--- config.mk ---
export PLATFORM = ihp-sg13g2
export DESIGN_NAME = rr_addr_arbiter
export DESIGN_NICKNAME = d
export VERILOG_FILES = /design/src/rtl/arb_pkg.sv /design/src/rtl/rr_pick.sv /design/src/rtl/rr_addr_arbiter.sv
export SDC_FILE = /design/constraint.sdc
export NUM_CORES = 1
export LEC_CHECK = 0
export BUFFER_PORTS_ARGS = -buffer_cell sg13g2_buf_2
export CAP_MARGIN = 20
export CORE_MARGIN = 25
export CORE_UTILIZATION = 55
export DETAILED_ROUTE_END_ITERATION = 16
export PLACE_DENSITY = 0.85
export SYNTH_ARGS = -nofsm -noshare
export SYNTH_HDL_FRONTEND = slang
export SYNTH_SLANG_ARGS = --single-unit
--- constraint.sdc ---
create_clock -name in_clk -period 1.5 [get_ports in_clk]
set_clock_uncertainty 0.05 [all_clocks]
set_input_delay 0.3 -clock in_clk [delete_from_list [all_inputs] [get_ports in_clk]]
set_output_delay 0.3 -clock in_clk [all_outputs]
set_load 0.01 [all_outputs]
--- src/rtl/arb_pkg.sv ---
// Shared definitions for the round-robin address arbiter.
// Holds the FSM state encoding and the width helper.
package arb_pkg;

  typedef enum logic {
    IDLE  = 1'b0,
    GRANT = 1'b1
  } state_t;

  // Bits needed to hold 0..v-1, never below 1.
  function automatic int clog2_min1(input int v);
    int w;
    w = 0;
    while ((1 << w) < v) w++;
    return (w < 1) ? 1 : w;
  endfunction

endpackage

--- src/rtl/rr_pick.sv ---
// Combinational round-robin search.
// Rotates by ptr, finds the first set bit, rotates back mod NUM_REQ.
module rr_pick
  import arb_pkg::*;
#(
  parameter int NUM_REQ = 5,
  parameter int ADDR_W  = 3
) (
  input  logic [NUM_REQ-1:0] req,
  input  logic [ADDR_W-1:0]  ptr,
  output logic [ADDR_W-1:0]  idx,
  output logic               any
);

  localparam logic [ADDR_W:0] NW = (ADDR_W+1)'(NUM_REQ);

  function automatic logic [ADDR_W-1:0] wrap_add(
    input logic [ADDR_W-1:0] a,
    input logic [ADDR_W-1:0] b
  );
    logic [ADDR_W:0] s;
    s = {1'b0, a} + {1'b0, b};
    if (s >= NW) s = s - NW;
    return s[ADDR_W-1:0];
  endfunction

  logic [NUM_REQ-1:0] rot;
  logic [ADDR_W-1:0]  first;

  // Rotate so that bit 0 of rot is the requester at ptr.
  always_comb begin
    rot = '0;
    for (int k = 0; k < NUM_REQ; k++) begin
      rot[k] = req[wrap_add(ptr, ADDR_W'(k))];
    end
  end

  // Lowest set bit of the rotated vector.
  always_comb begin
    first = '0;
    for (int k = NUM_REQ - 1; k >= 0; k--) begin
      if (rot[k]) first = ADDR_W'(k);
    end
  end

  assign any = |req;
  assign idx = wrap_add(ptr, first);

endmodule

--- src/rtl/rr_addr_arbiter.sv ---
// Round-robin arbiter producing a registered binary grant address.
// Grants are held until release or until the hold timer expires.
module rr_addr_arbiter
  import arb_pkg::*;
#(
  parameter int NUM_REQ  = 5,
  parameter int MAX_HOLD = 8,
  localparam int ADDR_W  = $clog2(NUM_REQ)
) (
  input  logic               in_clk,
  input  logic               in_rst_n,
  input  logic [NUM_REQ-1:0] in_req,
  input  logic               in_release,
  output logic [ADDR_W-1:0]  out_address,
  output logic               out_valid,
  output logic               out_timeout
);

  localparam int CNT_W = clog2_min1(MAX_HOLD + 1);
  localparam bit TMO_EN = (MAX_HOLD != 0);
  localparam logic [CNT_W-1:0] HOLD_LAST =
    TMO_EN ? CNT_W'(MAX_HOLD - 1) : '0;
  localparam logic [ADDR_W-1:0] LAST_REQ = ADDR_W'(NUM_REQ - 1);

  state_t            state, state_n;
  logic [ADDR_W-1:0] ptr, ptr_n;
  logic [CNT_W-1:0]  cnt, cnt_n;
  logic [ADDR_W-1:0] addr_n;
  logic              valid_n;
  logic              tmo_n;
  logic [ADDR_W-1:0] pick_idx;
  logic              pick_any;
  logic [ADDR_W-1:0] next_ptr;

  rr_pick #(
    .NUM_REQ (NUM_REQ),
    .ADDR_W  (ADDR_W)
  ) u_pick (
    .req (in_req),
    .ptr (ptr),
    .idx (pick_idx),
    .any (pick_any)
  );

  assign next_ptr = (out_address == LAST_REQ) ? '0 : out_address + 1'b1;

  // Next-state, pointer, counter and output register inputs.
  always_comb begin
    state_n = state;
    ptr_n   = ptr;
    cnt_n   = cnt;
    addr_n  = out_address;
    valid_n = out_valid;
    tmo_n   = 1'b0;
    unique case (state)
      IDLE: begin
        if (pick_any) begin
          addr_n  = pick_idx;
          valid_n = 1'b1;
          cnt_n   = '0;
          state_n = GRANT;
        end
      end
      GRANT: begin
        if (in_release) begin
          valid_n = 1'b0;
          ptr_n   = next_ptr;
          state_n = IDLE;
        end else if (TMO_EN && cnt == HOLD_LAST) begin
          valid_n = 1'b0;
          ptr_n   = next_ptr;
          tmo_n   = 1'b1;
          state_n = IDLE;
        end else begin
          cnt_n = cnt + 1'b1;
        end
      end
      default: state_n = IDLE;
    endcase
  end

  // State and output registers with synchronous active-low reset.
  always_ff @(posedge in_clk) begin
    if (!in_rst_n) begin
      state       <= IDLE;
      ptr         <= '0;
      cnt         <= '0;
      out_address <= '0;
      out_valid   <= 1'b0;
      out_timeout <= 1'b0;
    end else begin
      state       <= state_n;
      ptr         <= ptr_n;
      cnt         <= cnt_n;
      out_address <= addr_n;
      out_valid   <= valid_n;
      out_timeout <= tmo_n;
    end
  end

endmodule

==> flow_summary.json, run 1 <==
{
  "status": "finished with violations",
  "violations": "negative setup slack",
  "post-route-cell-area_um2": 3040,
  "cp_top_family": "compound AO/OA/AOI/OAI gates",
  "clk_latency_ns": 0.17,
  "cp_num_buf_inv": 3,
  "muxShareOfSynthArea_pct": 11.7,
  "internal_power_mw": 0.677,
  "p_sw_mw": 0.273,
  "cts_tree": "built",
  "min_path_type": "input pin to flip-flop",
  "seq_power_share_pct": 53.0,
  "maxCapViolations": 0,
  "worst_setup_path_start_kind": "flip-flop",
  "antenna_found_initial": 0,
  "crit_arrival_ns": 1.80,
  "rows": 17,
  "drv_fanout": 0,
  "power_mw": 0.950,
  "worstMarginPinSlew_ns": 0.342,
  "synthSimpleGateAreaFrac_pct": 32.1,
  "area_growth_syn_to_layout_pct": 25.6,
  "htree_levels": 1,
  "leakage_nw": 94.1,
  "cts.hold.buffers_added": 0,
  "grt_pass1_vias": 1458,
  "clock_path_buffers": 2,
  "startpoint": "ptr[2]",
  "drt-pass1-iter-count": 4,
  "drive_gt1_share_pct": 14.6,
  "syn_area_per_cell_um2": 13.4,
  "gp_congestion": 0.498,
  "nFillCells": 190,
  "fin_crit_ns": 1.79,
  "path_class": "flip-flop to flip-flop",
  "hpwl_um": 4260,
  "detail-route-antenna-nets": 0,
  "start_util_pct": 57.4,
  "period_share_pct": 119,
  "seqCellArea_um2": 640,
  "path_cells": "buf_8, mux2_1, mux4_1, buf_1, a21oi_2, o21ai_1, a22oi_1, buf_1, o21ai_1, o21ai_1, a21o_1",
  "synth_comb_area_leader": "simple AND/OR/NAND/NOR gates",
  "worstPathRequired_ns": 1.51,
  "netlist-cell-type-count": 33,
  "yosys.area.top_type": "dfrbpq_1",
  "wire_per_inst_um": 23.1,
  "portBuffers": 12,
  "clock-sinks": 13,
  "dr.first_iter.drc_count": 252,
  "syn_inst": 181,
  "io_pins": 13,
  "relSlewSlack_pct": 86.4,
  "rrSetupSlack_ns": -0.29,
  "ys_seq_area_share_pct": 26.3,
  "slew_violations": 0,
  "min_from": "in_rst_n",
  "path_common_cell": "o21ai_1",
  "hold_violations": 0,
  "chipWidth_um": 116,
  "hold_depth": 2,
  "power_density_nw_per_um2": 312,
  "via_count": 1719,
  "netlist_top_cells_count": "nor2_1 (19), o21ai_1 (17), a21oi_1 (15)",
  "finalSetupViolations": 3,
  "core_area_um2": 4230,
  "rsz0062_at_grt": "yes",
  "setup_ws_ns": -0.290,
  "grt_usage_pct": 5.38,
  "place_area_um2": 2850,
  "root_buffer": "buf_2",
  "crit_path_end_kind": "flip-flop",
  "hold_end": "out_valid",
  "synth_xor_area_share_pct": 2.40,
  "holdWs_ns": 0.256,
  "clkSlewWorstSetupHoldPaths_ns": 0.07,
  "ir_drop_mv": 4.27,
  "synth_compound_area_share_pct": 18.6,
  "r2r_end": "out_address[2]",
  "taps": 0,
  "diodes": 0,
  "netlist_area_um2": 2420,
  "multi_input_area_um2": 1590,
  "power_frac_comb_pct": 35.1,
  "ys.flop_type": "dfrbpq_1",
  "r2r_start": "ptr[2]",
  "crit_fanout": 6,
  "cp_slowest_cell": "mux4_1",
  "max_stage_delay_ns": 0.30,
  "die_height_um": 116,
  "synth_top_cell_area_share_pct": 26.3,
  "ff2ff_path_depth": 11,
  "yosysMostFrequentCell": "nor2_1",
  "viasPerCell": 6.59,
  "synth_seq_cells": 13,
  "clock.fmax_mhz": 559,
  "place_ws_ns": -0.193,
  "drcViolationCount": 0,
  "yosysWarnings": 1,
  "dp_cells": 245,
  "switching_share_pct": 28.8,
  "fin_cells": 261,
  "cts_buffers": 3,
  "grt_overflow_total": 0,
  "synth_area_leaders": "dfrbpq_1 (26%), o21ai_1 (6.4%), nor2_1 (5.7%), a21oi_1 (5.6%), mux2_1 (5.2%)",
  "die_area_um2": 13500,
  "clockPowerShare_pct": 11.9,
  "nNetsFinal": 270,
  "grt_pass1_wl_um": 8840,
  "routed_wl_um": 6030,
  "grt_max_degree": 9
}
==> through the flow <==
stage | util [%] | TNS [ns]
after detailed placement | 67.4 | -0.552
after CTS | 68.8 | -0.294
final | 72.0 | -0.744
after global placement | 67.4 | -0.377
after global routing | 72.0 | -1.03
after floorplan | - | 0
==> state kept, by name, summed over array words and instances, names as in the netlist <==
register / count
state: 1
out_valid: 1
cnt: 4
ptr: 3
out_timeout: 1
out_address: 3
==> worst max path at each step <==
stage | endpoint | cells past startpoint
6_report | out_address[2] | 11
4_1_cts | out_address[2] | 9
2_1_floorplan | out_address[0] | 9
3_5_place_dp | out_address[2] | 10
5_1_grt | out_address[2] | 11
3_3_place_gp | out_address[2] | 10
==> worst register-to-register path: cells and delay by family, from the launching register on <==
| family | cells | stage delay [ns] |
|---|---|---|
| buf+inv | 3 | 0.31 |
| mux | 2 | 0.50 |
| flops | 1 | 0.25 |
| compound gates | 6 | 0.57 |
==> final cells by class <==
type	instances	share of cell area, %
clock buffer	3	0.894
clock inverter	1	0.179
inverter	10	1.85
multi-input combinational	146	52.3
sequential	13	21.0
tie	13	3.10
timing repair buffer	75	20.6
==> cell usage in the layout, fill, tap and decap left out, drive strengths merged <==
cell / count
nand3b: 3
inv: 11
o21ai: 17
and4: 1
nand4: 5
and2: 7
or2: 1
nand2b: 3
nand2: 12
nor2: 20
nor2b: 8
a21oi: 15
a21o: 4
mux4: 2
dfrbpq: 13
and3: 2
xor2: 2
nor4: 8
nand3: 7
nor3: 4
a22oi: 6
xnor2: 2
buf: 78
mux2: 11
tiehi: 13
or4: 3
a221oi: 3
==> metal layers <==
| layer | track usage (%) | vias up | routed length [um] |
|---|---|---|---|
| Metal4 | 0 | 2 | 736 |
| Metal1 | - | 812 | - |
| Metal2 | 15.3 | 770 | 3010 |
| Metal3 | 7.15 | 135 | 2290 |
| Metal5 | 0 | - | 0 |
==> kinds of logic (layout without fill, tap and decap cells) <==
| family | after synthesis | in the layout |
|---|---|---|
| simple gates | 84 | 84 |
| compound gates | 45 | 45 |
| buf+inv | 21 | 89 |
| mux | 13 | 13 |
| flops | 13 | 13 |
| xor+xnor | 4 | 4 |
| other cells | 1 | 13 |
==> power groups by stage <==
stage | sequential (mW) | combinational (mW) | clock (mW)
6_report | 0.503 | 0.334 | 0.113
5_1_grt | 0.504 | 0.365 | 0.125
4_1_cts | 0.503 | 0.294 | 0.113
3_5_place_dp | 0.512 | 0.288 | 0
3_3_place_gp | 0.510 | 0.275 | 0
2_1_floorplan | 0.510 | 0.198 | 0
==> repair_timing <==
item | 4_1_cts | 5_1_grt
pin swaps | 7 | 9
setup buffers | 3 | 9
gates resized for setup | 3 | 9
endpoints found under the setup margin | 3 | 3
(Power assumes the default switching activity.)
==> inputs of run 2 (changes only) <==
--- a/config.mk
+++ b/config.mk
@@ -11,6 +11,7 @@
 export CORE_UTILIZATION = 55
 export DETAILED_ROUTE_END_ITERATION = 16
 export PLACE_DENSITY = 0.85
+export RECOVER_POWER = 100
 export SYNTH_ARGS = -nofsm -noshare
 export SYNTH_HDL_FRONTEND = slang
 export SYNTH_SLANG_ARGS = --single-unit
==> run 2 against run 1 <==
The flow still finishes with violations (negative setup slack). Critical path type unchanged. Largest cell class unchanged. Die area did not move. Worst setup slack improved by 0.0020 ns. Fmax rose by 0.11%. Combinational power barely moved. Total power fell by 0.22%.
==> flow_summary.json, run 2 (synthesis gave the netlist of run 1 again) <==
{
  "max_stage_delay_ns": 0.30,
  "cts.hold.buffers_added": 0,
  "min_path_type": "input pin to flip-flop",
  "area_growth_syn_to_layout_pct": 25.1,
  "clock_path_buffers": 2,
  "drt-pass1-iter-count": 4,
  "largest_register_ffs": 4,
  "period_share_pct": 119,
  "path_class": "flip-flop to flip-flop",
  "crit_arrival_ns": 1.80,
  "fin_crit_ns": 1.79,
  "grt_max_degree": 9,
  "reg_top3": "cnt: 4 flops, out_address: 3 flops, ptr: 3 flops",
  "drv_fanout": 0,
  "drcViolationCount": 0,
  "gp_congestion": 0.498,
  "seq_power_share_pct": 53.1,
  "fin_util_pct": 71.8,
  "via_count": 1705,
  "worstMarginPinSlew_ns": 0.337,
  "root_buffer": "buf_2",
  "top_register": "cnt",
  "nNetsFinal": 270,
  "rows": 17,
  "tns_ns": -0.737,
  "internal_power_mw": 0.674,
  "diodes": 0,
  "crit_fanout": 6,
  "rsz0062_at_grt": "yes",
  "power_frac_comb_pct": 35.0,
  "grt_usage_pct": 5.38,
  "status": "finished with violations",
  "clk_latency_ns": 0.17,
  "worstPathRequired_ns": 1.51,
  "dr.first_iter.drc_count": 254,
  "grt_overflow_total": 0,
  "switching_share_pct": 28.9,
  "hpwl_um": 4260,
  "setup_ws_ns": -0.288,
  "io_pins": 13,
  "p_sw_mw": 0.274,
  "grt_pass1_wl_um": 8840,
  "worst_setup_path_start_kind": "flip-flop",
  "cts_buffers": 3,
  "viasPerCell": 6.53,
  "finalSetupViolations": 3,
  "crit_path_end_kind": "flip-flop",
  "slew_violations": 0,
  "relSlewSlack_pct": 86.5,
  "layout_common_cells": "buf_1 (59), nor2_1 (18), o21ai_1 (17)",
  "nFillCells": 192,
  "grt_pass1_vias": 1458,
  "maxCapViolations": 0,
  "clock-sinks": 13,
  "detail-route-antenna-nets": 0,
  "clkSlewWorstSetupHoldPaths_ns": 0.07,
  "antenna_found_initial": 0,
  "portBuffers": 12,
  "clockPowerShare_pct": 11.9,
  "power_mw": 0.948,
  "violations": "negative setup slack",
  "chipWidth_um": 116,
  "path_common_cell": "o21ai_1",
  "power_density_nw_per_um2": 312,
  "hold_violations": 0,
  "core_area_um2": 4230,
  "ir_drop_mv": 4.22,
  "leakage_nw": 94.0,
  "place_ws_ns": -0.193,
  "final_common_cell": "buf_1",
  "path_cells": "buf_8, mux2_1, mux4_1, buf_1, a21oi_2, o21ai_1, a22oi_1, buf_1, o21ai_1, o21ai_1, a21o_1",
  "start_util_pct": 57.4,
  "cts_tree": "built",
  "taps": 0,
  "die_height_um": 116,
  "holdWs_ns": 0.256,
  "die_area_um2": 13500,
  "wire_per_inst_um": 23.1,
  "clock.fmax_mhz": 559,
  "cp_slowest_cell": "mux4_1",
  "htree_levels": 1,
  "drive_gt1_share_pct": 12.3,
  "routed_wl_um": 6030
}
-- run 2: cell count changes in the layout (fill, tap and decap cells not counted) --
cell   before  now
buf_1      53   59
buf_2      22   16
-- run 2: repair_timing --
action	4_1_cts	5_1_grt
setup endpoints to repair	3	3
pin swaps	7	9
gates resized for setup	3	9
setup buffers	3	9
-- run 2: power groups by stage --
stage	combinational [mW]	clock, mW	sequential [mW]
after floorplan	0.198	0	0.510
after CTS	0.294	0.113	0.503
after global routing	0.363	0.125	0.504
final	0.332	0.113	0.503
after detailed placement	0.288	0	0.512
after global placement	0.275	0	0.510
-- run 2: metal layers --
layer	global-route usage (%)	routed length (um)	vias to the layer above
Metal1	-	-	811
Metal2	15.3	3110	772
Metal3	7.15	2260	120
Metal4	0	649	2
Metal5	0	7	-
-- run 2: area by class of cell --
type | instances | area (um2) | area share (%)
Clock buffer | 3 | 27.2 | 0.897
Clock inverter | 1 | 5.44 | 0.179
Inverter | 10 | 56.2 | 1.85
Multi-Input combinational cell | 146 | 1590 | 52.5
Sequential cell | 13 | 640 | 21.1
Tie cell | 13 | 94.3 | 3.11
Timing Repair Buffer | 75 | 617 | 20.3
-- run 2: stage by stage --
step                cell area, um2  instances
global placement              2850        245
floorplan                     2510        193
CTS                           2910        252
finish                        3030        261
detailed placement            2850        245
global route                  3030        261
-- run 2: path summary, 6_finish.rpt --
| kind | depth (start not counted) | end | startpoint | slack, ns |
|---|---|---|---|---|
| worst max-delay path | 11 | out_address[2] | ptr[2] | -0.29 |
| worst min register to register | 2 | cnt[3] | cnt[3] | 0.26 |
| worst max register to register | 11 | out_address[2] | ptr[2] | -0.29 |
| worst min-delay path | 2 | out_valid | in_rst_n | 0.26 |
-- run 2: worst max-delay path: cells and delay by family (launching register included) --
family                 cells  cell delay (ns)
multiplexers               2             0.50
flip-flops                 1             0.25
buffers and inverters      3             0.31
AO/OA/AOI/OAI              6             0.57
==> inputs of run 3 (changes only) <==
--- a/config.mk
+++ b/config.mk
@@ -8,9 +8,9 @@
 export BUFFER_PORTS_ARGS = -buffer_cell sg13g2_buf_2
 export CAP_MARGIN = 20
 export CORE_MARGIN = 25
-export CORE_UTILIZATION = 55
+export CORE_UTILIZATION = 60
 export DETAILED_ROUTE_END_ITERATION = 16
-export PLACE_DENSITY = 0.85
+export PLACE_DENSITY = 0.88
 export RECOVER_POWER = 100
 export SYNTH_ARGS = -nofsm -noshare
 export SYNTH_HDL_FRONTEND = slang
==> constraint.sdc (replaced) <==
create_clock -name in_clk -period 1.9 [get_ports in_clk]
set_clock_uncertainty 0.05 [all_clocks]
set_input_delay 0.38 -clock in_clk [delete_from_list [all_inputs] [get_ports in_clk]]
set_output_delay 0.38 -clock in_clk [all_outputs]
set_load 0.01 [all_outputs]
==> run 3 against run 2 <==
The run now ends clean. Cell count fell by 20%. Final area down 15%. Sequential cell count stayed put. Highest routed layer unchanged. Routed wire length is 20% lower. Largest cell class unchanged.
==> flow_summary.json, run 3 (synthesis gave the netlist of run 1 again) <==
{
  "worstMarginPinSlew_ns": 0.340,
  "diodes": 0,
  "wire_per_inst_um": 23.0,
  "ir_drop_mv": 3.00,
  "worst_setup_path_start_kind": "flip-flop",
  "antenna_found_initial": 0,
  "hold_depth": 2,
  "viasPerCell": 6.93,
  "drt-pass1-iter-count": 4,
  "fin_util_pct": 67.7,
  "dr.first_iter.drc_count": 169,
  "hpwl_um": 3950,
  "fin_crit_ns": 1.77,
  "portBuffers": 12,
  "cp_top_family": "compound AO/OA/AOI/OAI gates",
  "r2r_start": "ptr[2]",
  "crit_path_end_kind": "flip-flop",
  "min_path_type": "flip-flop to flip-flop",
  "via_count": 1455,
  "grt_usage_pct": 5.43,
  "core_area_um2": 3800,
  "io_pins": 13,
  "postCtsResizedCells": 0,
  "taps": 0,
  "clkSlewWorstSetupHoldPaths_ns": 0.08,
  "htree_levels": 1,
  "hold_violations": 0,
  "largest_register_ffs": 4,
  "nFillCells": 204,
  "area_growth_syn_to_layout_pct": 6.21,
  "crit_arrival_ns": 1.78,
  "gp_congestion": 0.487,
  "setup_ws_ns": 0.135,
  "detail-route-antenna-nets": 0,
  "final_common_cell": "nor2_1",
  "clock.fmax_mhz": 567,
  "startpoint": "ptr[2]",
  "layout_common_cells": "nor2_1 (19), o21ai_1 (17), buf_1 (17)",
  "clk_latency_ns": 0.18,
  "worstPathRequired_ns": 1.91,
  "period_share_pct": 92.9,
  "die_height_um": 114,
  "crit_cells": 9,
  "grt_pass1_vias": 1342,
  "min_from": "cnt[3]",
  "rsz0062_at_grt": "no",
  "reg_top3": "cnt: 4 flops, out_address: 3 flops, ptr: 3 flops",
  "cp_slowest_cell": "mux2_2",
  "chipWidth_um": 114,
  "tns_ns": 0,
  "seqCellArea_um2": 637,
  "switching_share_pct": 27.6,
  "status": "complete, no violations",
  "leakage_nw": 85.3,
  "path_class": "flip-flop to flip-flop",
  "grt_max_degree": 9,
  "drv_fanout": 0,
  "p_sw_mw": 0.191,
  "power_density_nw_per_um2": 268,
  "clock_path_buffers": 2,
  "maxCapViolations": 0,
  "rows": 16,
  "finalSetupViolations": 0,
  "nNetsFinal": 219,
  "die_area_um2": 12900,
  "relSlewSlack_pct": 86.5,
  "crit_fanout": 8,
  "drive_gt1_share_pct": 7.62,
  "dp_cells": 206,
  "internal_power_mw": 0.500,
  "drcViolationCount": 0,
  "cts_buffers": 3,
  "cts_setup_buffers": 0,
  "seq_power_share_pct": 57.4,
  "slew_violations": 0,
  "place_ws_ns": 0.0573,
  "ff2ff_path_depth": 9,
  "clock-sinks": 13,
  "routed_wl_um": 4830,
  "cp_num_buf_inv": 1,
  "multi_input_area_um2": 1570,
  "cts_tree": "built",
  "power_mw": 0.691,
  "power_frac_comb_pct": 29.4,
  "top_register": "cnt",
  "max_stage_delay_ns": 0.24,
  "grt_overflow_total": 0,
  "root_buffer": "buf_2",
  "path_cells": "buf_2, mux2_2, or2_1, a22oi_1, o21ai_1, a21o_1, mux2_1, or4_1, nand4_1",
  "grt_pass1_wl_um": 8130,
  "fin_cells": 210,
  "start_util_pct": 63.7,
  "clockPowerShare_pct": 13.3,
  "cts.hold.buffers_added": 0
}
run 3: cell count changes in the layout (fill, tap and decap cells not counted), sizes merged:
cell | previous run | this run
buf | 78 | 27
run 3: layout make-up:
class,count,area share (%)
multi-input cells,146,61.0
repair buffers,24,7.26
clock inverters,1,0.211
flip-flops and latches,13,24.7
clock buffers,3,1.06
inverters,10,2.11
tie cells,13,3.66
run 3: metrics by stage:
stage	instance area [um2]	hold WS, ns
after floorplan	2510	0.219
after global placement	2550	0.231
after detailed placement	2550	0.241
after CTS	2590	0.262
after global routing	2570	0.278
final	2570	0.264
run 3: path summary, 6_finish.rpt:
check / slack [ns] / to
worst max register to register: 0.13 / out_address[0]
worst max-delay path: 0.13 / out_address[0]
worst min-delay path: 0.26 / cnt[3]
worst min register to register: 0.26 / cnt[3]
run 3: worst min-delay path, delay by kind of cell (launching register included):
family | cells | cell delay (ns)
flops | 1 | 0.21
compound gates | 1 | 0.05
simple gates | 1 | 0.03
run 3: routing by layer:
metal | GRT usage (%) | wire length, um | vias up
Metal5 | 0 | 2 | -
Metal4 | 0 | 350 | 2
Metal3 | 7.79 | 2050 | 82
Metal2 | 14.8 | 2430 | 662
Metal1 | - | - | 709
run 3: power groups by stage:
stage	Sequential, mW	Combinational, mW	Clock, mW
final	0.397	0.203	0.0917
after global routing	0.398	0.224	0.105
after CTS	0.396	0.201	0.0953
after detailed placement	0.405	0.200	0
after global placement	0.404	0.193	0
after floorplan	0.403	0.157	0
